Note: the PDK is modified. The flow below ran on ASAP7 with modified .lib files, in which the cells' delays, pin capacitances and power were randomly rescaled. The results are therefore not those of the original ASAP7. The other PDK files (.lef, .gds, wire RC) are unchanged.

==> src/rtl/rgb_fader.sv <==
// rgb_fader: steps a registered RGB colour one LSB per channel toward an
// accepted target colour at a fixed tick rate, for a downstream WS2812 driver.
//
// Parameters:
//   CLK_FREQ  i_clk frequency in Hz
//   STEP_HZ   fade step rate in Hz (1 <= STEP_HZ <= CLK_FREQ)
// Ports:
//   i_clk                      single rising-edge clock
//   i_rst_n                    asynchronous active-low reset
//   i_valid / o_ready          target handshake (accept when both high)
//   i_red, i_green, i_blue     target colour, sampled on accept
//   i_blank                    force colour outputs to zero (fade continues)
//   o_red, o_green, o_blue     registered colour outputs
//   o_busy                     fade in progress
//   o_done                     one-cycle pulse when a fade (or no-op accept) completes
module rgb_fader #(
    parameter int unsigned CLK_FREQ = 16000000,
    parameter int unsigned STEP_HZ  = 1000
) (
    input  logic       i_clk,
    input  logic       i_rst_n,
    input  logic       i_valid,
    output logic       o_ready,
    input  logic [7:0] i_red,
    input  logic [7:0] i_green,
    input  logic [7:0] i_blue,
    input  logic       i_blank,
    output logic [7:0] o_red,
    output logic [7:0] o_green,
    output logic [7:0] o_blue,
    output logic       o_busy,
    output logic       o_done
);

    localparam int unsigned TICK_RAW = CLK_FREQ / STEP_HZ;
    localparam int unsigned TICK_DIV = (TICK_RAW < 1) ? 1 : TICK_RAW;
    localparam int unsigned CNT_W    = (TICK_DIV > 1) ? $clog2(TICK_DIV) : 1;
    localparam logic [CNT_W-1:0] CNT_MAX = CNT_W'(TICK_DIV - 1);

    typedef enum logic {
        IDLE,
        FADE
    } state_t;

    state_t state, state_next;

    logic [CNT_W-1:0] cnt;
    logic             tick;

    logic [7:0] cur_r, cur_g, cur_b;
    logic [7:0] tgt_r, tgt_g, tgt_b;
    logic [7:0] step_r, step_g, step_b;

    logic accept;
    logic same;
    logic fade_end;

    // One LSB toward the target; saturation is implicit since the step
    // never passes the target value.
    function automatic logic [7:0] toward(input logic [7:0] c, input logic [7:0] t);
        if (c < t) begin
            return c + 8'd1;
        end else if (c > t) begin
            return c - 8'd1;
        end else begin
            return c;
        end
    endfunction

    // Free-running tick divider, restarts from 0 on reset release.
    always_ff @(posedge i_clk or negedge i_rst_n) begin
        if (!i_rst_n) begin
            cnt <= '0;
        end else if (tick) begin
            cnt <= '0;
        end else begin
            cnt <= cnt + CNT_W'(1);
        end
    end

    assign tick = (cnt == CNT_MAX);

    always_comb begin
        accept   = i_valid && (state == IDLE);
        same     = ({i_red, i_green, i_blue} == {cur_r, cur_g, cur_b});
        step_r   = toward(cur_r, tgt_r);
        step_g   = toward(cur_g, tgt_g);
        step_b   = toward(cur_b, tgt_b);
        // Completion is judged on the post-step colour so IDLE is entered
        // on the same tick that lands on the target.
        fade_end = (state == FADE) && tick &&
                   ({step_r, step_g, step_b} == {tgt_r, tgt_g, tgt_b});
    end

    // State register
    always_ff @(posedge i_clk or negedge i_rst_n) begin
        if (!i_rst_n) begin
            state <= IDLE;
        end else begin
            state <= state_next;
        end
    end

    // Next-state logic
    always_comb begin
        state_next = state;
        case (state)
            IDLE: if (accept && !same) state_next = FADE;
            FADE: if (fade_end)        state_next = IDLE;
            default:                   state_next = IDLE;
        endcase
    end

    // State-decoded outputs
    always_comb begin
        o_ready = (state == IDLE);
        o_busy  = (state == FADE);
    end

    // Colour datapath, done pulse and registered outputs
    always_ff @(posedge i_clk or negedge i_rst_n) begin
        if (!i_rst_n) begin
            cur_r   <= '0;
            cur_g   <= '0;
            cur_b   <= '0;
            tgt_r   <= '0;
            tgt_g   <= '0;
            tgt_b   <= '0;
            o_done  <= 1'b0;
            o_red   <= '0;
            o_green <= '0;
            o_blue  <= '0;
        end else begin
            if (accept) begin
                tgt_r <= i_red;
                tgt_g <= i_green;
                tgt_b <= i_blue;
            end
            if ((state == FADE) && tick) begin
                cur_r <= step_r;
                cur_g <= step_g;
                cur_b <= step_b;
            end
            o_done  <= (accept && same) || fade_end;
            o_red   <= i_blank ? '0 : cur_r;
            o_green <= i_blank ? '0 : cur_g;
            o_blue  <= i_blank ? '0 : cur_b;
        end
    end

endmodule

==> config.mk <==
export PLATFORM = asap7
export DESIGN_NAME = rgb_fader
export DESIGN_NICKNAME = d
export VERILOG_FILES = /design/src/rtl/rgb_fader.sv
export SDC_FILE = /design/constraint.sdc
export NUM_CORES = 1
export LEC_CHECK = 0
export BC_NLDM_LIB_FILES = /design/modified/asap7sc7p5t_AO_RVT_FF_nldm_211120.lib /design/modified/asap7sc7p5t_INVBUF_RVT_FF_nldm_220122.lib /design/modified/asap7sc7p5t_OA_RVT_FF_nldm_211120.lib /design/modified/asap7sc7p5t_SIMPLE_RVT_FF_nldm_211120.lib /design/modified/asap7sc7p5t_SEQ_RVT_FF_nldm_220123.lib
export BUFFER_PORTS_ARGS = -buffer_cell BUFx4_ASAP7_75t_R
export CAP_MARGIN = 10
export CORE_MARGIN = 1.2
export CORE_UTILIZATION = 45
export CORNER = BC
export DETAILED_ROUTE_END_ITERATION = 10
export GPL_ROUTABILITY_DRIVEN = 0
export PLACE_DENSITY_LB_ADDON = 0.2
export SYNTH_ARGS = -nofsm -noshare
export SYNTH_HDL_FRONTEND = slang
export SYNTH_SLANG_ARGS = --single-unit
==> constraint.sdc <==
# times in ps, capacitances in fF
create_clock -name i_clk -period 250 [get_ports i_clk]
set_input_delay 0 -clock i_clk [delete_from_list [all_inputs] [get_ports i_clk]]
set_output_delay 0 -clock i_clk [all_outputs]
set_load 2 [all_outputs]
==> asap7_excerpts/config.mk <==
# From asap7/config.mk (excerpt)
# A value set with ?= is a default, which the design's own settings replace.
export DONT_USE_CELLS          = *x1p*_ASAP7* *xp*_ASAP7*
export DONT_USE_CELLS          += SDF* ICG*
export PLACE_DENSITY ?= 0.60
export MIN_ROUTING_LAYER       ?= M2
export MIN_CLK_ROUTING_LAYER   ?= M4
export MAX_ROUTING_LAYER       ?= M7
==> asap7_excerpts/tech.lef <==
# From asap7/lef/asap7_tech_1x_201209.lef (excerpt)
LAYER M2
  TYPE ROUTING ;
  DIRECTION HORIZONTAL ;
  WIDTH 0.018 ;
  PITCH 0.045 0.036 ;
END M2
LAYER M3
  TYPE ROUTING ;
  DIRECTION VERTICAL ;
  PITCH 0.036 ;
  WIDTH 0.018 ;
END M3
LAYER M4
  TYPE ROUTING ;
  DIRECTION HORIZONTAL ;
  PITCH 0.048 ;
  WIDTH 0.024 ;
END M4
LAYER M5
  TYPE ROUTING ;
  DIRECTION VERTICAL ;
  PITCH 0.048 ;
  WIDTH 0.024 ;
END M5
LAYER M6
  TYPE ROUTING ;
  DIRECTION HORIZONTAL ;
  PITCH 0.064 ;
  WIDTH 0.032 ;
END M6
LAYER M7
  TYPE ROUTING ;
  DIRECTION VERTICAL ;
  PITCH 0.064 ;
  WIDTH 0.032 ;
  TYPE ROUTING ;
  DIRECTION VERTICAL ;
END M7
# From asap7/lef/asap7sc7p5t_28_R_1x_220121a.lef (excerpt)
SITE asap7sc7p5t
  CLASS CORE ;
  SIZE 0.054 BY 0.270 ;
END asap7sc7p5t
==> asap7_excerpts/setRC.tcl <==
# From asap7/setRC.tcl (excerpt)
# Resistance in kohm and capacitance in fF, per um of wire. Final timing uses extracted values instead.
set_layer_rc -layer M2 -resistance 4.62311E-02 -capacitance 1.84542E-01
set_layer_rc -layer M3 -resistance 3.63251E-02 -capacitance 1.53955E-01
set_layer_rc -layer M4 -resistance 2.03083E-02 -capacitance 1.89434E-01
set_layer_rc -layer M5 -resistance 1.93005E-02 -capacitance 1.71593E-01
set_layer_rc -layer M6 -resistance 1.18619E-02 -capacitance 1.76146E-01
set_layer_rc -layer M7 -resistance 1.25311E-02 -capacitance 1.47030E-01
set_wire_rc -signal -resistance 3.23151E-02 -capacitance 1.73323E-01
set_wire_rc -clock -resistance 5.13971E-02 -capacitance 1.44549E-01
==> asap7_excerpts/modified/cells.lib <==
/* modified .lib (not the original values) */
/* An excerpt, not the whole library; the values are the modified ones that the flow read. It holds,
   for a selection of cell families, the type with the most total area after synthesis of run 1. It
   also covers part of the worst setup path after synthesis of run 1. Delay tables are given for
   some arcs of that path, cut to the rows and columns near its slews and loads. Of an arc's
   conditions, only those that set its delay on the path are kept. The other tables are samples, cut
   to their first index points. All files have the units and conditions of the first. Everything
   else is left out. */
/* /design/modified/asap7sc7p5t_AO_RVT_FF_nldm_211120.lib (modified) */
library (asap7sc7p5t_AO_RVT_FF_nldm_211120) {
  delay_model : table_lookup;
  capacitive_load_unit (1,ff);
  leakage_power_unit : "1pW";
  time_unit : "1ps";
  voltage_unit : "1V";
  input_threshold_pct_fall : 50;
  input_threshold_pct_rise : 50;
  nom_voltage : 0.77;
  output_threshold_pct_fall : 50;
  output_threshold_pct_rise : 50;
  slew_lower_threshold_pct_fall : 10;
  slew_lower_threshold_pct_rise : 10;
  slew_upper_threshold_pct_fall : 90;
  slew_upper_threshold_pct_rise : 90;
  lu_table_template (delay_template_7x7_x1) {
    variable_1 : input_net_transition;
    variable_2 : total_output_net_capacitance;
  }
  power_lut_template (power_template_7x7_x1) {
    variable_1 : input_transition_time;
    variable_2 : total_output_net_capacitance;
  }
  cell (AO21x1_ASAP7_75t_R) {
    area : 0.08748;
    leakage_power () {
      value : 47.5688;
    }
    pin (Y) {
      direction : output;
      function : "(A1 * A2) + (B)";
      internal_power () {
        related_pin : "B";
        when : "(!A1 * !A2)";
        rise_power (power_template_7x7_x1) {
          index_1 ("5, 10, 20");
          index_2 ("0.72, 1.44, 2.88");
          values ( \
            "0.129546, 0.13564, 0.140925", \
            "0.123325, 0.12834, 0.133811", \
            "0.119683, 0.124229, 0.130006" \
          );
        }
      }
    }
    pin (A1) {
      direction : input;
      capacitance : 0.527007;
      rise_capacitance : 0.527007;
      fall_capacitance : 0.519857;
    }
    pin (A2) {
      direction : input;
      capacitance : 0.539047;
      rise_capacitance : 0.539047;
      fall_capacitance : 0.538901;
    }
    pin (B) {
      direction : input;
      capacitance : 0.539294;
      rise_capacitance : 0.532795;
      fall_capacitance : 0.539294;
    }
  }
  cell (AO32x1_ASAP7_75t_R) {
    area : 0.11664;
    pin (Y) {
      direction : output;
      function : "(A1 * A2 * A3) + (B1 * B2)";
      timing () {
        related_pin : "A3";
        timing_sense : positive_unate;
        timing_type : combinational;
        when : "(A1 * A2 * B1 * !B2)";
        cell_rise (delay_template_7x7_x1) {
          index_1 ("5, 10, 20");
          index_2 ("0.72, 1.44, 2.88, 5.76");
          values ( \
            "20.4341, 23.5854, 28.9627, 38.5847", \
            "21.3173, 24.4654, 29.8422, 39.4652", \
            "22.7872, 25.9542, 31.3472, 40.9885" \
          );
        }
      }
      timing () {
        related_pin : "A3";
        timing_sense : positive_unate;
        timing_type : combinational;
        when : "(A1 * A2 * !B1 * !B2)";
        cell_rise (delay_template_7x7_x1) {
          index_1 ("5, 10, 20");
          index_2 ("0.72, 1.44, 2.88");
          values ( \
            "20.5338, 23.5645, 28.7977", \
            "21.4049, 24.44, 29.6812", \
            "22.8886, 25.9201, 31.1723" \
          );
        }
      }
    }
    pin (A1) {
      direction : input;
      capacitance : 0.472543;
      rise_capacitance : 0.468378;
      fall_capacitance : 0.472543;
    }
    pin (A2) {
      direction : input;
      capacitance : 0.399276;
      rise_capacitance : 0.399276;
      fall_capacitance : 0.39643;
    }
    pin (A3) {
      direction : input;
      capacitance : 0.439831;
      rise_capacitance : 0.439831;
      fall_capacitance : 0.436757;
    }
    pin (B1) {
      direction : input;
      capacitance : 0.413023;
      rise_capacitance : 0.412385;
      fall_capacitance : 0.413023;
    }
    pin (B2) {
      direction : input;
      capacitance : 0.376626;
      rise_capacitance : 0.376626;
      fall_capacitance : 0.372262;
    }
  }
}
/* /design/modified/asap7sc7p5t_INVBUF_RVT_FF_nldm_220122.lib (modified) */
library (asap7sc7p5t_INVBUF_RVT_FF_nldm_211120) {
  lu_table_template (delay_template_7x7_x1) {
    variable_1 : input_net_transition;
    variable_2 : total_output_net_capacitance;
  }
  cell (BUFx2_ASAP7_75t_R) {
    area : 0.0729;
    leakage_power () {
      value : 45.2289;
    }
    pin (Y) {
      direction : output;
      function : "A";
    }
    pin (A) {
      direction : input;
      capacitance : 0.513567;
      rise_capacitance : 0.513567;
      fall_capacitance : 0.513268;
    }
  }
  cell (BUFx6f_ASAP7_75t_R) {
    area : 0.1458;
    pin (Y) {
      direction : output;
      function : "A";
      timing () {
        related_pin : "A";
        timing_sense : positive_unate;
        timing_type : combinational;
        cell_rise (delay_template_7x7_x1) {
          index_1 ("10, 20");
          index_2 ("5.76, 11.52, 23.04");
          values ( \
            "16.0343, 19.2666, 25.2528", \
            "18.8701, 22.1164, 28.1389" \
          );
        }
      }
    }
    pin (A) {
      direction : input;
      capacitance : 1.18651;
      rise_capacitance : 1.18651;
      fall_capacitance : 1.18336;
    }
  }
  cell (INVx1_ASAP7_75t_R) {
    area : 0.04374;
    leakage_power () {
      value : 26.4191;
    }
    pin (Y) {
      direction : output;
      function : "!A";
      timing () {
        related_pin : "A";
        timing_sense : negative_unate;
        timing_type : combinational;
        cell_rise (delay_template_7x7_x1) {
          index_1 ("10, 20, 40");
          index_2 ("2.88, 5.76");
          values ( \
            "14.3505, 23.0141", \
            "18.3247, 26.9928", \
            "24.4424, 34.8938" \
          );
        }
      }
    }
    pin (A) {
      direction : input;
      capacitance : 0.464927;
      rise_capacitance : 0.464901;
      fall_capacitance : 0.464927;
    }
  }
}
/* /design/modified/asap7sc7p5t_OA_RVT_FF_nldm_211120.lib (modified) */
library (asap7sc7p5t_OA_RVT_FF_nldm_211120) {
  lu_table_template (delay_template_7x7_x1) {
    variable_1 : input_net_transition;
    variable_2 : total_output_net_capacitance;
  }
  cell (OA211x2_ASAP7_75t_R) {
    area : 0.11664;
    pin (Y) {
      direction : output;
      function : "(A1 * B * C) + (A2 * B * C)";
      timing () {
        related_pin : "A2";
        timing_sense : positive_unate;
        timing_type : combinational;
        cell_fall (delay_template_7x7_x1) {
          index_1 ("5, 10");
          index_2 ("1.44, 2.88, 5.76");
          values ( \
            "18.7, 21.0496, 24.868", \
            "19.7883, 22.1286, 25.9521" \
          );
        }
      }
    }
    pin (A1) {
      direction : input;
      capacitance : 0.384228;
      rise_capacitance : 0.381014;
      fall_capacitance : 0.384228;
    }
    pin (A2) {
      direction : input;
      capacitance : 0.404997;
      rise_capacitance : 0.404748;
      fall_capacitance : 0.404997;
    }
    pin (B) {
      direction : input;
      capacitance : 0.310282;
      rise_capacitance : 0.310282;
      fall_capacitance : 0.305507;
    }
    pin (C) {
      direction : input;
      capacitance : 0.317555;
      rise_capacitance : 0.317555;
      fall_capacitance : 0.311791;
    }
  }
  cell (OA21x2_ASAP7_75t_R) {
    area : 0.10206;
    leakage_power () {
      value : 63.9322;
    }
    pin (Y) {
      direction : output;
      function : "(A1 * B) + (A2 * B)";
    }
    pin (A1) {
      direction : input;
      capacitance : 0.439033;
      rise_capacitance : 0.433185;
      fall_capacitance : 0.439033;
    }
    pin (A2) {
      direction : input;
      capacitance : 0.460428;
      rise_capacitance : 0.460428;
      fall_capacitance : 0.460379;
    }
    pin (B) {
      direction : input;
      capacitance : 0.451788;
      rise_capacitance : 0.451788;
      fall_capacitance : 0.446769;
    }
  }
}
/* /design/modified/asap7sc7p5t_SIMPLE_RVT_FF_nldm_211120.lib (modified) */
library (asap7sc7p5t_SIMPLE_RVT_FF_nldm_250407) {
  lu_table_template (delay_template_7x7) {
    variable_1 : input_net_transition;
    variable_2 : total_output_net_capacitance;
  }
  power_lut_template (power_template_7x7) {
    variable_1 : input_transition_time;
    variable_2 : total_output_net_capacitance;
  }
  cell (AND3x1_ASAP7_75t_R) {
    area : 0.08748;
    cell_leakage_power : 58.6789;
    leakage_power () {
      value : 58.6789;
    }
    pin (Y) {
      direction : output;
      function : "(A * B * C)";
    }
    pin (A) {
      direction : input;
      capacitance : 0.542257;
      rise_capacitance : 0.54151;
      fall_capacitance : 0.542257;
    }
    pin (B) {
      direction : input;
      capacitance : 0.508331;
      rise_capacitance : 0.508331;
      fall_capacitance : 0.499059;
    }
    pin (C) {
      direction : input;
      capacitance : 0.535696;
      rise_capacitance : 0.535696;
      fall_capacitance : 0.525787;
    }
  }
  cell (AND5x1_ASAP7_75t_R) {
    area : 0.11664;
    pin (Y) {
      direction : output;
      function : "(A * B * C * D * E)";
      timing () {
        related_pin : "E";
        timing_sense : positive_unate;
        timing_type : combinational;
        cell_rise (delay_template_7x7) {
          index_1 ("5, 10");
          index_2 ("5.76, 11.52, 23.04");
          values ( \
            "40.6623, 55.6206, 84.2653", \
            "41.2634, 56.2203, 84.8717" \
          );
        }
      }
    }
    pin (A) {
      direction : input;
      capacitance : 0.469598;
      rise_capacitance : 0.468049;
      fall_capacitance : 0.469598;
    }
    pin (B) {
      direction : input;
      capacitance : 0.432462;
      rise_capacitance : 0.432462;
      fall_capacitance : 0.424054;
    }
    pin (C) {
      direction : input;
      capacitance : 0.43129;
      rise_capacitance : 0.43129;
      fall_capacitance : 0.422131;
    }
    pin (D) {
      direction : input;
      capacitance : 0.431022;
      rise_capacitance : 0.431022;
      fall_capacitance : 0.421362;
    }
    pin (E) {
      direction : input;
      capacitance : 0.465136;
      rise_capacitance : 0.465136;
      fall_capacitance : 0.454755;
    }
  }
  cell (MAJx2_ASAP7_75t_R) {
    area : 0.13122;
    cell_leakage_power : 119.145;
    leakage_power () {
      value : 119.145;
    }
    pin (Y) {
      direction : output;
      function : "(A * B) + (A * C) + (B * C)";
      timing () {
        related_pin : "A";
        timing_sense : positive_unate;
        timing_type : combinational;
        cell_rise (delay_template_7x7) {
          index_1 ("5, 10, 20");
          index_2 ("1.44, 2.88");
          values ( \
            "12.2244, 14.1157", \
            "13.2869, 15.1752", \
            "15.3885, 17.2713" \
          );
        }
      }
    }
    pin (A) {
      direction : input;
      capacitance : 0.514869;
      rise_capacitance : 0.514869;
      fall_capacitance : 0.514631;
    }
    pin (B) {
      direction : input;
      capacitance : 0.975546;
      rise_capacitance : 0.966927;
      fall_capacitance : 0.975546;
    }
    pin (C) {
      direction : input;
      capacitance : 0.840107;
      rise_capacitance : 0.838118;
      fall_capacitance : 0.840107;
    }
  }
  cell (NAND2x1_ASAP7_75t_R) {
    area : 0.08748;
    cell_leakage_power : 52.5764;
    leakage_power () {
      value : 52.5764;
    }
    pin (Y) {
      direction : output;
      function : "(!A) + (!B)";
      timing () {
        related_pin : "A";
        timing_sense : negative_unate;
        timing_type : combinational;
        cell_rise (delay_template_7x7) {
          index_1 ("5, 10");
          index_2 ("0.72, 1.44, 2.88");
          values ( \
            "5.42846, 6.83004, 9.55451", \
            "6.57579, 7.98574, 10.7288" \
          );
        }
      }
    }
    pin (A) {
      direction : input;
      capacitance : 1.11135;
      rise_capacitance : 1.11135;
      fall_capacitance : 1.07667;
    }
    pin (B) {
      direction : input;
      capacitance : 1.11297;
      rise_capacitance : 1.11131;
      fall_capacitance : 1.11297;
    }
  }
  cell (NOR2x1_ASAP7_75t_R) {
    area : 0.08748;
    cell_leakage_power : 43.5793;
    leakage_power () {
      value : 43.5793;
    }
    pin (Y) {
      direction : output;
      function : "(!A * !B)";
      timing () {
        related_pin : "A";
        timing_sense : negative_unate;
        timing_type : combinational;
        cell_rise (delay_template_7x7) {
          index_1 ("5, 10, 20");
          index_2 ("0.72, 1.44");
          values ( \
            "6.10934, 7.81028", \
            "7.20671, 8.96194", \
            "8.62048, 10.7132" \
          );
        }
      }
    }
    pin (A) {
      direction : input;
      capacitance : 1.01318;
      rise_capacitance : 0.979058;
      fall_capacitance : 1.01318;
    }
    pin (B) {
      direction : input;
      capacitance : 1.0269;
      rise_capacitance : 1.0269;
      fall_capacitance : 1.02507;
    }
  }
  cell (OR3x1_ASAP7_75t_R) {
    area : 0.08748;
    cell_leakage_power : 50.9647;
    leakage_power () {
      value : 50.9647;
    }
    pin (Y) {
      direction : output;
      function : "(A) + (B) + (C)";
      timing () {
        related_pin : "A";
        timing_sense : positive_unate;
        timing_type : combinational;
        cell_rise (delay_template_7x7) {
          index_1 ("5, 10");
          index_2 ("0.72, 1.44, 2.88");
          values ( \
            "6.59045, 7.96363, 10.5374", \
            "7.51885, 8.89376, 11.4725" \
          );
        }
      }
    }
    pin (A) {
      direction : input;
      capacitance : 0.634084;
      rise_capacitance : 0.634084;
      fall_capacitance : 0.632893;
    }
    pin (B) {
      direction : input;
      capacitance : 0.594791;
      rise_capacitance : 0.583416;
      fall_capacitance : 0.594791;
    }
    pin (C) {
      direction : input;
      capacitance : 0.62688;
      rise_capacitance : 0.614168;
      fall_capacitance : 0.62688;
    }
  }
  cell (TIEHIx1_ASAP7_75t_R) {
    area : 0.04374;
    cell_leakage_power : 0.544853;
    leakage_power () {
      value : 0.544853;
    }
    pin (H) {
      direction : output;
      function : "1";
    }
  }
  cell (XNOR2x2_ASAP7_75t_R) {
    area : 0.16038;
    cell_leakage_power : 143.559;
    leakage_power () {
      value : 143.559;
    }
    pin (Y) {
      direction : output;
      function : "(A * B) + (!A * !B)";
      timing () {
        related_pin : "B";
        timing_sense : non_unate;
        timing_type : combinational;
        cell_rise (delay_template_7x7) {
          index_1 ("10, 20");
          index_2 ("1.44, 2.88");
          values ( \
            "17.1809, 18.9711", \
            "19.262, 21.0511" \
          );
        }
      }
      internal_power () {
        related_pin : "B";
        rise_power (power_template_7x7) {
          index_1 ("5, 10, 20");
          index_2 ("1.44, 2.88, 5.76");
          values ( \
            "1.51189, 1.53575, 1.556", \
            "1.49744, 1.51988, 1.54136", \
            "1.48869, 1.51157, 1.53326" \
          );
        }
      }
    }
    pin (A) {
      direction : input;
      capacitance : 0.81168;
      rise_capacitance : 0.806873;
      fall_capacitance : 0.81168;
    }
    pin (B) {
      direction : input;
      capacitance : 0.760755;
      rise_capacitance : 0.760755;
      fall_capacitance : 0.688663;
    }
  }
}
/* /design/modified/asap7sc7p5t_SEQ_RVT_FF_nldm_220123.lib (modified) */
library (asap7sc7p5t_SEQ_RVT_FF_nldm_220123) {
  lu_table_template (delay_template_7x7) {
    variable_1 : input_net_transition;
    variable_2 : total_output_net_capacitance;
  }
  power_lut_template (passive_power_template_7x1) {
    variable_1 : input_transition_time;
  }
  cell (DFFASRHQNx1_ASAP7_75t_R) {
    area : 0.37908;
    leakage_power () {
      value : 160.164;
    }
    pin (QN) {
      direction : output;
      function : "IQN";
      timing () {
        related_pin : "CLK";
        timing_sense : non_unate;
        timing_type : rising_edge;
        cell_fall (delay_template_7x7) {
          index_1 ("5, 10");
          index_2 ("2.88, 5.76");
          values ( \
            "28.9891, 34.9617", \
            "29.9426, 35.9134" \
          );
        }
      }
    }
    pin (CLK) {
      direction : input;
      capacitance : 0.39749;
      rise_capacitance : 0.39749;
      fall_capacitance : 0.397337;
      internal_power () {
        when : "(!D * !RESETN * !SETN * !QN)";
        rise_power (passive_power_template_7x1) {
          index_1 ("5, 10, 20");
          values ( \
            "0.270945, 0.267025, 0.263227" \
          );
        }
      }
    }
    pin (D) {
      direction : input;
      capacitance : 0.492509;
      rise_capacitance : 0.492509;
      fall_capacitance : 0.490204;
    }
    pin (RESETN) {
      direction : input;
      capacitance : 0.634298;
      rise_capacitance : 0.634298;
      fall_capacitance : 0.632239;
    }
    pin (SETN) {
      direction : input;
      capacitance : 0.919923;
      rise_capacitance : 0.918067;
      fall_capacitance : 0.919923;
    }
    ff (IQN,IQNN) {
      clear : "!SETN";
      clocked_on : "CLK";
      next_state : "!D";
      preset : "!RESETN";
    }
  }
}
Results with the modified .lib:
== Use of the excerpt's cells after synthesis of run 1 ==
{| class="wikitable"
|+ Instances and area
! cell !! count !! total area (µm²)
|-
| DFFASRHQNx1 || 88 || 33.359
|-
| XNOR2x2 || 71 || 11.387
|-
| AO21x1 || 45 || 3.937
|-
| NOR2x1 || 45 || 3.937
|-
| AND3x1 || 40 || 3.499
|-
| NAND2x1 || 38 || 3.324
|-
| INVx1 || 71 || 3.106
|-
| OA21x2 || 27 || 2.756
|-
| OR3x1 || 28 || 2.449
|-
| BUFx2 || 29 || 2.114
|-
| OA211x2 || 9 || 1.050
|-
| BUFx6f || 5 || 0.729
|-
| AND5x1 || 5 || 0.583
|-
| AO32x1 || 4 || 0.467
|-
| MAJx2 || 3 || 0.394
|-
| TIEHIx1 || 1 || 0.044
|-
| other types (26) || 150 || 18.546
|-
| total || 659 || 91.679
|}

== Worst setup path after synthesis of run 1, arc by arc ==
No wires, ideal clock.

* Kind: register -> register
* Clock arrival at the launching flip-flop: 0.0 ps

{| class="wikitable"
|+ Arcs
! cell !! arc !! edge in and out !! slew at the input (ps) !! fanout !! load (fF) !! cell delay (ps)
|-
| DFFASRHQNx1 || CLK to QN || rise to fall || 0.0 || 6 || 3.51 || 29.3
|-
| INVx1 || A to Y || fall to rise || 18.5 || 5 || 2.99 || 18.0
|-
| AO211x2 || C to Y || rise to rise || 24.6 || 1 || 0.44 || 23.5
|-
| AO32x1 || A3 to Y || rise to rise || 8.0 || 4 || 2.79 || 29.1
|-
| AO211x2 || A2 to Y || rise to rise || 25.9 || 4 || 3.39 || 33.1
|-
| BUFx6f || A to Y || rise to rise || 18.5 || 10 || 7.30 || 19.3
|-
| OAI21x1 || A1 to Y || rise to fall || 12.1 || 1 || 0.40 || 5.0
|-
| OA211x2 || A2 to Y || fall to fall || 6.9 || 3 || 2.61 || 21.0
|-
| XNOR2x2 || B to Y || fall to rise || 11.9 || 1 || 0.47 || 16.4
|-
| AND5x1 || E to Y || rise to rise || 4.9 || 1 || 0.44 || 26.8
|-
| AO32x1 || A3 to Y || rise to rise || 10.1 || 1 || 0.62 || 21.0
|-
| BUFx3 || A to Y || rise to rise || 11.2 || 1 || 0.49 || 13.7
|}

* Arrival: 256.4 ps
* Data required time: 241.0 ps
* Path slack: -15.5 ps

Results with the modified .lib:
==> flow_metrics.env, run 1 <==
export IMPL_layout_area_overhead_vs_synth_pct=22.11
export IMPL_wl_um=2056
export IMPL_number_of_warnings_issued_by_yosys=1
export IMPL_first_global_vias=6343
export IMPL_final_layout_size_suffix_gt1_frac=0.3914
export IMPL_endpoint_kind="flip-flop"
export IMPL_synth_cell_area_um2=91.68
export IMPL_remaining_drc_errors=0
export IMPL_avgSynthCellArea_um2=0.1391
export IMPL_antenna_cells_inserted=0
export IMPL_layout_nets=907
export IMPL_tns_setup_ps=0
export IMPL_final_min_period_over_clock_period=0.9828
export IMPL_area_enclosed_by_the_die_boundary_um2=278.0
export IMPL_rr_worst_depth=9
export IMPL_cts_tree="done"
export IMPL_fin_worst_skew_ps=3.762
export IMPL_critical_path_peak_fanout=10
export IMPL_post_route_util=0.5614
export IMPL_gr_total_overflow=0
export IMPL_first_pass_iters=4
export IMPL_cts_max_path_buffers=2
export IMPL_irDropWorstVdd_mv=3.380
export IMPL_async_reset_ff_frac=1.000
export IMPL_yosys_most_used_dff="DFFASRHQNx1_ASAP7_75t_R"
export IMPL_worstSetupPathType="reg2reg"
export IMPL_status="completed"
export IMPL_cts_buffers_inserted=9
export IMPL_clkSinkCount=88
export IMPL_max_slew_worst_pin_slew_ps=218.8
export IMPL_finalHoldViolCount=0
export IMPL_design_core_area_um2=199.4
export IMPL_antenna_violating_nets_post_route=0
export IMPL_place_inst=895
export IMPL_p_leak_nw=49.30
export IMPL_insertion_delay_to_the_later_sink_of_the_worst_skew_pair_ps=53
export IMPL_layout_min_cycle_time_ps=245.7
export IMPL_fin_cells=988
export IMPL_final_setup_viol_count=0
export IMPL_post_route_worst_setup_slack_ps=4.309
export IMPL_start_kind="flip-flop"
export IMPL_critical_path_at_ps=289
export IMPL_place_ws_ps=8.296
export IMPL_cp_required_ps=294
export IMPL_timing_hold_worst_class="in2async"
export IMPL_globalRouteTotalUtil=0.08966
export IMPL_r2r_slack_ps=4
export IMPL_dpl_hpwl_um=1522
export IMPL_ys_seq_area_frac=0.3639
export IMPL_clock_root_buffer="BUFx4_ASAP7_75t_R"
export IMPL_wire_per_inst_um=2.081
export IMPL_clk_transition_reported_paths_ps=22
export IMPL_maximum_number_of_pins_on_one_net_before_global_route_repair=89
export IMPL_timing_final_max_slew_violations=0
export IMPL_die_x_um=16.67
export IMPL_clock_fmax_mhz=4070
export IMPL_placed_area_um2=103.4
export IMPL_start_util=0.4598
export IMPL_synthesized_flop_and_latch_total=88
export IMPL_maxSlewHeadroom=0.3163
export IMPL_port_buffer_count=54
export IMPL_synth_lib_cells_used_distinct=42
export IMPL_placement_rows=52
export IMPL_synth_cells=659
export IMPL_fp_dieH_um=16.67
export IMPL_power_density_nw_per_um2=9563
export IMPL_wire_length_of_the_first_global_routing_pass_um=3218
export IMPL_h_tree_depth_reported_by_cts=3
export IMPL_boundaryPins=55
export IMPL_route_detailed_vias_per_inst=7.027
export IMPL_drt_first_iter_violations=119
export IMPL_detailroute_via_count=6943
export IMPL_final_cell_area_um2=111.9
export IMPL_grt_setup_unrepaired="no"
export IMPL_maxCapViolations=0
-- critical path, stage by stage (launching register included) --
cell                     delay (ps)
DFFASRHQNx1_ASAP7_75t_R          34
INVx1_ASAP7_75t_R                14
AO22x1_ASAP7_75t_R               24
OA211x2_ASAP7_75t_R              26
AO211x2_ASAP7_75t_R              34
OR3x1_ASAP7_75t_R                16
OA211x2_ASAP7_75t_R              24
XNOR2x2_ASAP7_75t_R              17
AND5x1_ASAP7_75t_R               23
AO32x1_ASAP7_75t_R               22
-- metrics by stage --
step / hold slack (ps) / total power, mW
5_1_grt: 0.3103 / 1.106
2_1_floorplan: -10.48 / 0.5269
3_3_place_gp: 22.23 / 0.5779
4_1_cts: 0.4829 / 1.073
3_5_place_dp: 22.52 / 0.5801
6_report: 3.190 / 1.071
-- timing repair --
action                                 CTS  global route
setup endpoints to repair                0             1
gates resized for setup                  0             1
endpoints found under the hold margin  131             9
hold buffers                            72             2
setup buffers                            0             3
-- placed cells by master (no fill, tap or decap), drive strengths merged, types with 22 or more instances in the layout --
cell	synthesis	layout
AND2	22	22
AND3	41	41
AO21	45	45
BUF	39	177
DFFASRHQN	88	88
INV	74	74
NAND2	38	38
NOR2	45	45
OA21	27	27
OR3	28	28
TIEHI	1	88
XNOR2	74	74
-- layer usage --
| metal | up-vias | GRT usage | routed length [um] |
|---|---|---|---|
| M7 | - | 0 | 0 |
| M6 | 0 | 0 | 0 |
| M1 | 2578 | - | - |
| M2 | 3875 | 0.2013 | 749 |
| M4 | 66 | 0.02165 | 182 |
| M5 | 0 | 0.02275 | 57 |
| M3 | 424 | 0.1895 | 1066 |
-- final cells by class --
class	count	area [um2]
inverters	74	3.339
well taps	104	3.033
clock buffers	16	2.785
flip-flops and latches	88	33.36
fillers	1055	87.45
multi-input cells	457	51.73
tie cells	88	3.849
repair buffers	161	13.85
-- cells in the mapped netlist, drive strengths merged, types with 4 or more instances --
| library cell | number | area share |
|---|---|---|
| DFFASRHQN | 88 | 0.36 |
| INV | 74 | 0.036 |
| XNOR2 | 74 | 0.13 |
| AO21 | 45 | 0.043 |
| NOR2 | 45 | 0.043 |
| AND3 | 41 | 0.039 |
| BUF | 39 | 0.036 |
| NAND2 | 38 | 0.036 |
| OR3 | 28 | 0.027 |
| OA21 | 27 | 0.030 |
| AND2 | 22 | 0.023 |
| OR4 | 20 | 0.022 |
| AND4 | 15 | 0.017 |
| XOR2 | 15 | 0.026 |
| AOI21 | 11 | 0.014 |
| OA211 | 9 | 0.011 |
| NOR3 | 8 | 0.014 |
| OR2 | 8 | 0.0076 |
| OAI21 | 7 | 0.0089 |
| AND5 | 6 | 0.0095 |
| OR5 | 6 | 0.0076 |
| AO221 | 4 | 0.0064 |
| AO22 | 4 | 0.0057 |
| AO32 | 4 | 0.0051 |
| OAI22 | 4 | 0.0064 |
-- where the power goes --
part / switching [mW] / internal (mW)
sequential: 0.0200 / 0.286
clock: 0.160 / 0.308
combinational: 0.124 / 0.173
-- path summary, 6_finish.rpt --
check / startpoint / to
max: cur_r[5] / o_done
min: i_rst_n / o_blue[1]
max reg2reg: cur_r[5] / o_done
min reg2reg: cnt[0] / cnt[0]
max in group asynchronous: i_rst_n / cur_r[5]
min in group i_clk: i_green[7] / tgt_g[7]
-- state kept, by name (all words and copies together) (netlist names) --
| name | flops |
|---|---|
| cur_g | 8 |
| cur_b | 8 |
| tgt_g | 8 |
| o_busy | 1 |
| o_red | 8 |
| cur_r | 8 |
| tgt_b | 8 |
| o_done | 1 |
| cnt | 14 |
| o_green | 8 |
| o_blue | 8 |
| tgt_r | 8 |
-- logic make-up (layout without fill, tap and decap cells) --
group                    Yosys count  count (layout)  synth area share
AND/OR/NAND/NOR                  238             238            0.2476
AO/OA/AOI/OAI                    127             127            0.1555
buffers and inverters            113             251           0.07204
XOR/XNOR                          89              89            0.1562
flip-flops                        88              88            0.3639
adder cells (fa/ha/maj)            3               3          0.004294
other                              1              88         0.0004771
No activity file was read; power rests on OpenSTA's default activity.
==> run 2: changes to the inputs <==
Settings changed: CORE_MARGIN 1.2 to default, HOLD_SLACK_MARGIN from default to 6.0, REMOVE_ABC_BUFFERS from default to 1.
Results with the modified .lib:
==> flow_metrics.env, run 2 (synthesis results as in run 1) <==
export IMPL_start_util=0.4598
export IMPL_worstSetupPathType="reg2reg"
export IMPL_wire_per_inst_um=2.000
export IMPL_antenna_cells_inserted=0
export IMPL_placement_rows=52
export IMPL_wire_length_of_the_first_global_routing_pass_um=3147
export IMPL_finalHoldViolCount=0
export IMPL_nFillCells=1086
export IMPL_first_global_vias=6237
export IMPL_irDropWorstVdd_mv=3.204
export IMPL_worst_path_max_delay_cell="AO211x2_ASAP7_75t_R"
export IMPL_first_pass_iters=4
export IMPL_rr_worst_depth=9
export IMPL_cp_required_ps=294
export IMPL_layout_area_overhead_vs_synth_pct=23.08
export IMPL_power_density_nw_per_um2=8536
export IMPL_grt_setup_unrepaired="no"
export IMPL_layout_nets=923
export IMPL_port_buffer_count=54
export IMPL_max_stage_delay_ps=41
export IMPL_remaining_drc_errors=0
export IMPL_dpl_hpwl_um=1446
export IMPL_top_register="cnt"
export IMPL_detailroute_via_count=6940
export IMPL_critical_path_peak_fanout=12
export IMPL_rr_startpoint="cur_r[1]"
export IMPL_wl_um=2008
export IMPL_combined_area_of_the_multi_input_logic_cells_um2=51.69
export IMPL_h_tree_depth_reported_by_cts=3
export IMPL_hold_path_depth=5
export IMPL_final_layout_size_suffix_gt1_frac=0.4022
export IMPL_timing_final_max_slew_violations=0
export IMPL_clock_fmax_mhz=4051
export IMPL_maxSlewHeadroom=0.6071
export IMPL_design_core_area_um2=199.4
export IMPL_final_cell_area_um2=112.8
export IMPL_final_setup_viol_count=0
export IMPL_status="completed"
export IMPL_timing_hold_worst_class="in2reg"
export IMPL_tns_setup_ps=0
export IMPL_max_slew_worst_pin_slew_ps=125.7
export IMPL_post_route_util=0.5659
export IMPL_place_ws_ps=2.703
export IMPL_endpoint_kind="flip-flop"
export IMPL_crit_chain="BUFx3, NAND2x1, AO32x1, AO211x2, AND3x1, OA211x2, XNOR2x2, AND5x1, AO32x1"
export IMPL_route_detailed_vias_per_inst=6.912
export IMPL_globalRouteTotalUtil=0.09276
export IMPL_drt_first_iter_violations=104
export IMPL_clkSinkCount=88
export IMPL_fin_cells=1004
export IMPL_start_kind="flip-flop"
export IMPL_placed_area_um2=103.2
export IMPL_reg2reg_to="o_done"
export IMPL_layout_min_cycle_time_ps=246.9
export IMPL_cts_tree="done"
export IMPL_design_power_total_mw=0.9632
export IMPL_worst_hold_startpoint="i_blue[0]"
export IMPL_fin_hold_ws_ps=8.950
export IMPL_boundaryPins=55
export IMPL_fp_dieH_um=16.27
export IMPL_place_inst=892
export IMPL_die_x_um=16.27
export IMPL_area_enclosed_by_the_die_boundary_um2=264.8
export IMPL_critical_path_at_ps=291
export IMPL_r2r_slack_ps=3
export IMPL_post_route_worst_setup_slack_ps=3.145
export IMPL_min_delay_worst_endpoint="tgt_b[0]"
export IMPL_clk_transition_reported_paths_ps=22
export IMPL_antenna_violating_nets_post_route=0
export IMPL_maximum_number_of_pins_on_one_net_before_global_route_repair=57
export IMPL_mostFrequentLayoutCells="88 x DFFASRHQNx1_ASAP7_75t_R, 88 x TIEHIx1_ASAP7_75t_R, 87 x BUFx2_ASAP7_75t_R"
export IMPL_clock_root_buffer="BUFx4_ASAP7_75t_R"
export IMPL_largest_register_ff_count=14
export IMPL_p_leak_nw=49.47
export IMPL_final_seq_area_um2=33.36
export IMPL_final_min_period_over_clock_period=0.9874
export IMPL_maxCapViolations=0
export IMPL_cts_buffers_inserted=9
export IMPL_cts_max_path_buffers=2
export IMPL_insertion_delay_to_the_later_sink_of_the_worst_skew_pair_ps=54
export IMPL_critical_path_s_most_frequent_cell="AO32x1_ASAP7_75t_R"
export IMPL_fin_worst_skew_ps=3.854
export IMPL_gr_total_overflow=0
## run 2: layout make-up
type,instances,area share
Tap cell,104,0.02688
Sequential cell,88,0.2956
Multi-Input combinational cell,457,0.4581
Timing Repair Buffer,177,0.1340
Clock inverter,4,0.007365
Clock buffer,12,0.01434
Inverter,74,0.02959
Tie cell,88,0.03411
## run 2: what timing repair did
item | 4_1_cts | 5_1_grt
pin swaps | 0 | 3
hold buffers | 87 | 0
endpoints found under the setup margin | 1 | 1
endpoints found under the hold margin | 138 | 0
setup buffers | 1 | 8
gates resized for setup | 0 | 2
## run 2: worst max-delay path: cells and delay by family (launching register included)
family	cells	cell delay [ps]
and+or+nand+nor	3	56
AOI/OAI and AO/OA	4	110
xor gates and xnor gates	1	17
buffers and inverters	1	24
DFF	1	28
## run 2: where the power goes
| part | internal (mW) | leakage (nW) | switching [mW] | total, mW |
|---|---|---|---|---|
| sequential | 0.286 | 7.79 | 0.0206 | 0.306 |
| clock | 0.184 | 0.983 | 0.169 | 0.353 |
| combinational | 0.181 | 40.7 | 0.123 | 0.304 |
## run 2: metal layers
metal / wire, um / global-route usage / vias to the layer above
M5: 41 / 0.01962 / 0
M2: 790 / 0.2202 / 3918
M4: 157 / 0.01994 / 50
M6: 0 / 0 / 0
M1: - / - / 2610
M3: 1018 / 0.1904 / 362
M7: 0 / 0 / -
## run 2: how the worst max path moves through the flow
stage / startpoint / end / slack [ps] / depth (start not counted)
after CTS: cur_r[1] / o_done / 1 / 9
after floorplan: cur_r[0] / o_done / -27 / 9
final: cur_r[1] / o_done / 3 / 9
after global routing: cur_g[4] / o_done / 0.3 / 9
after global placement: cur_r[1] / o_done / 5 / 9
after detailed placement: cur_r[1] / o_done / 3 / 9
==> run 3: changes to the inputs <==
Settings changed: CORE_UTILIZATION 45 to 55, PLACE_DENSITY from default to 0.79, PLACE_DENSITY_LB_ADDON 0.2 to default.
Results with the modified .lib:
==> flow_metrics.env, run 3 (synthesis results as in run 1) <==
export IMPL_status="completed"
export IMPL_worstSetupPathType="reg2reg"
export IMPL_layout_area_overhead_vs_synth_pct=23.25
export IMPL_final_min_period_over_clock_period=0.9910
export IMPL_fin_worst_skew_ps=3.574
export IMPL_largest_register_ff_count=14
export IMPL_dpl_hpwl_um=1393
export IMPL_first_global_vias=6372
export IMPL_placement_rows=47
export IMPL_fp_dieH_um=14.91
export IMPL_timing_final_max_slew_violations=0
export IMPL_finalHoldViolCount=0
export IMPL_wire_length_of_the_first_global_routing_pass_um=3113
export IMPL_antenna_cells_inserted=0
export IMPL_place_inst=881
export IMPL_final_setup_viol_count=0
export IMPL_gr_total_overflow=0
export IMPL_nFillCells=792
export IMPL_m4_usage=0.02071
export IMPL_antenna_violating_nets_post_route=0
export IMPL_final_cell_area_um2=113.0
export IMPL_remaining_drc_errors=0
export IMPL_layout_nets=925
export IMPL_insertion_delay_to_the_later_sink_of_the_worst_skew_pair_ps=54
export IMPL_boundaryPins=55
export IMPL_area_enclosed_by_the_die_boundary_um2=222.3
export IMPL_wl_um=1987
export IMPL_critical_path_at_ps=292
export IMPL_clock_root_buffer="BUFx4_ASAP7_75t_R"
export IMPL_post_route_worst_setup_slack_ps=2.254
export IMPL_globalRoutem3Util=0.2207
export IMPL_cts_tree="done"
export IMPL_clk_transition_reported_paths_ps=21
export IMPL_irDropWorstVdd_mv=3.663
export IMPL_drt_first_iter_violations=146
export IMPL_layout_min_cycle_time_ps=247.7
export IMPL_tns_setup_ps=0
export IMPL_maxSlewHeadroom=0.5714
export IMPL_place_ws_ps=1.770
export IMPL_final_layout_size_suffix_gt1_frac=0.4024
export IMPL_mostFrequentLayoutCells="88 x DFFASRHQNx1_ASAP7_75t_R, 88 x TIEHIx1_ASAP7_75t_R, 87 x BUFx2_ASAP7_75t_R"
export IMPL_first_pass_iters=4
export IMPL_critical_path_peak_fanout=6
export IMPL_grt_m2_usage=0.2510
export IMPL_cp_required_ps=294
export IMPL_p_leak_nw=49.86
export IMPL_r2r_slack_ps=2
export IMPL_port_buffer_count=54
export IMPL_timing_hold_worst_class="in2async"
export IMPL_globalRouteTotalUtil=0.1082
export IMPL_max_slew_worst_pin_slew_ps=137.1
export IMPL_cts_buffers_inserted=9
export IMPL_start_util=0.5621
export IMPL_rr_startpoint="cur_r[1]"
export IMPL_endpoint_kind="flip-flop"
export IMPL_route_detailed_vias_per_inst=7.074
export IMPL_start_kind="flip-flop"
export IMPL_power_density_nw_per_um2=9055
export IMPL_wire_per_inst_um=1.995
export IMPL_maximum_number_of_pins_on_one_net_before_global_route_repair=69
export IMPL_design_power_total_mw=1.023
export IMPL_maxCapViolations=0
export IMPL_die_x_um=14.91
export IMPL_global_route_peak_usage_layer="M2"
export IMPL_design_core_area_um2=163.1
export IMPL_rr_worst_depth=10
export IMPL_clock_fmax_mhz=4036
export IMPL_grt_setup_unrepaired="yes"
export IMPL_clkSinkCount=88
export IMPL_reg2reg_to="o_done"
export IMPL_fin_cells=996
export IMPL_placed_area_um2=102.8
export IMPL_top_register="cnt"
export IMPL_cts_max_path_buffers=2
export IMPL_detailroute_via_count=7046
export IMPL_h_tree_depth_reported_by_cts=3
## run 3: cell count changes in the layout (fill, tap and decap cells not counted), sizes merged
cell / change
BUF: +3
CKINVDC: -1
## run 3: repair_timing
action                                 in CTS  in global routing
gates resized for setup                     0                  3
endpoints found under the hold margin     138                  0
setup buffers                               3                  9
pin swaps                                   2                  5
hold buffers                               87                  0
setup endpoints to repair                   1                  2
## run 3: how the worst max path moves through the flow
stage | start | cells after the start | endpoint | slack, ps
3_5_place_dp | cur_r[1] | 9 | o_done | 2
5_1_grt | cur_r[1] | 11 | o_done | -3
2_1_floorplan | cur_r[0] | 9 | o_done | -27
6_report | cur_r[1] | 10 | o_done | 2
3_3_place_gp | cur_r[1] | 9 | o_done | 6
4_1_cts | cur_r[5] | 10 | o_done | 1
## run 3: area by class of cell
class	count	area, um2	share of cell area
Clock buffer	13	2.143	0.01897
Clock inverter	3	0.5103	0.004516
Inverter	74	3.339	0.02955
Multi-Input combinational cell	457	51.67	0.4573
Sequential cell	88	33.36	0.2952
Tap cell	94	2.741	0.02426
Tie cell	88	3.849	0.03406
Timing Repair Buffer	179	15.38	0.1361
## run 3: per-stage QoR
step	utilization	hold slack, ps
floorplan	-	-10.48
global placement	0.6306	22.15
detailed placement	0.6306	22.42
CTS	0.6874	7.124
global route	0.6928	6.770
finish	0.6928	3.235
## run 3: power by group
group          leakage, nW  internal [mW]  switching (mW)
clock network         1.18          0.243           0.168
logic                 40.9          0.181           0.125
registers             7.79          0.286          0.0204
total                 49.9          0.710           0.313
## run 3: layer usage
| layer | share of wire | vias to the layer above | wire, um |
|---|---|---|---|
| M2 | 0.35 | 3872 | 700 |
| M7 | 0 | - | 0 |
| M3 | 0.50 | 496 | 997 |
| M6 | 0 | 0 | 0 |
| M1 | - | 2614 | - |
| M5 | 0.035 | 0 | 69 |
| M4 | 0.11 | 64 | 220 |
## run 3: worst max-delay path, cell delays in order (launching register included)
cell and delay (ps):
DFFASRHQNx1_ASAP7_75t_R 29, INVx2_ASAP7_75t_R 9, AO211x2_ASAP7_75t_R 25, AO32x1_ASAP7_75t_R 26, AO211x2_ASAP7_75t_R 35, BUFx3_ASAP7_75t_R 18
NAND2x1_ASAP7_75t_R 5, OA211x2_ASAP7_75t_R 26, XNOR2x2_ASAP7_75t_R 17, AND5x1_ASAP7_75t_R 27, AO32x1_ASAP7_75t_R 22
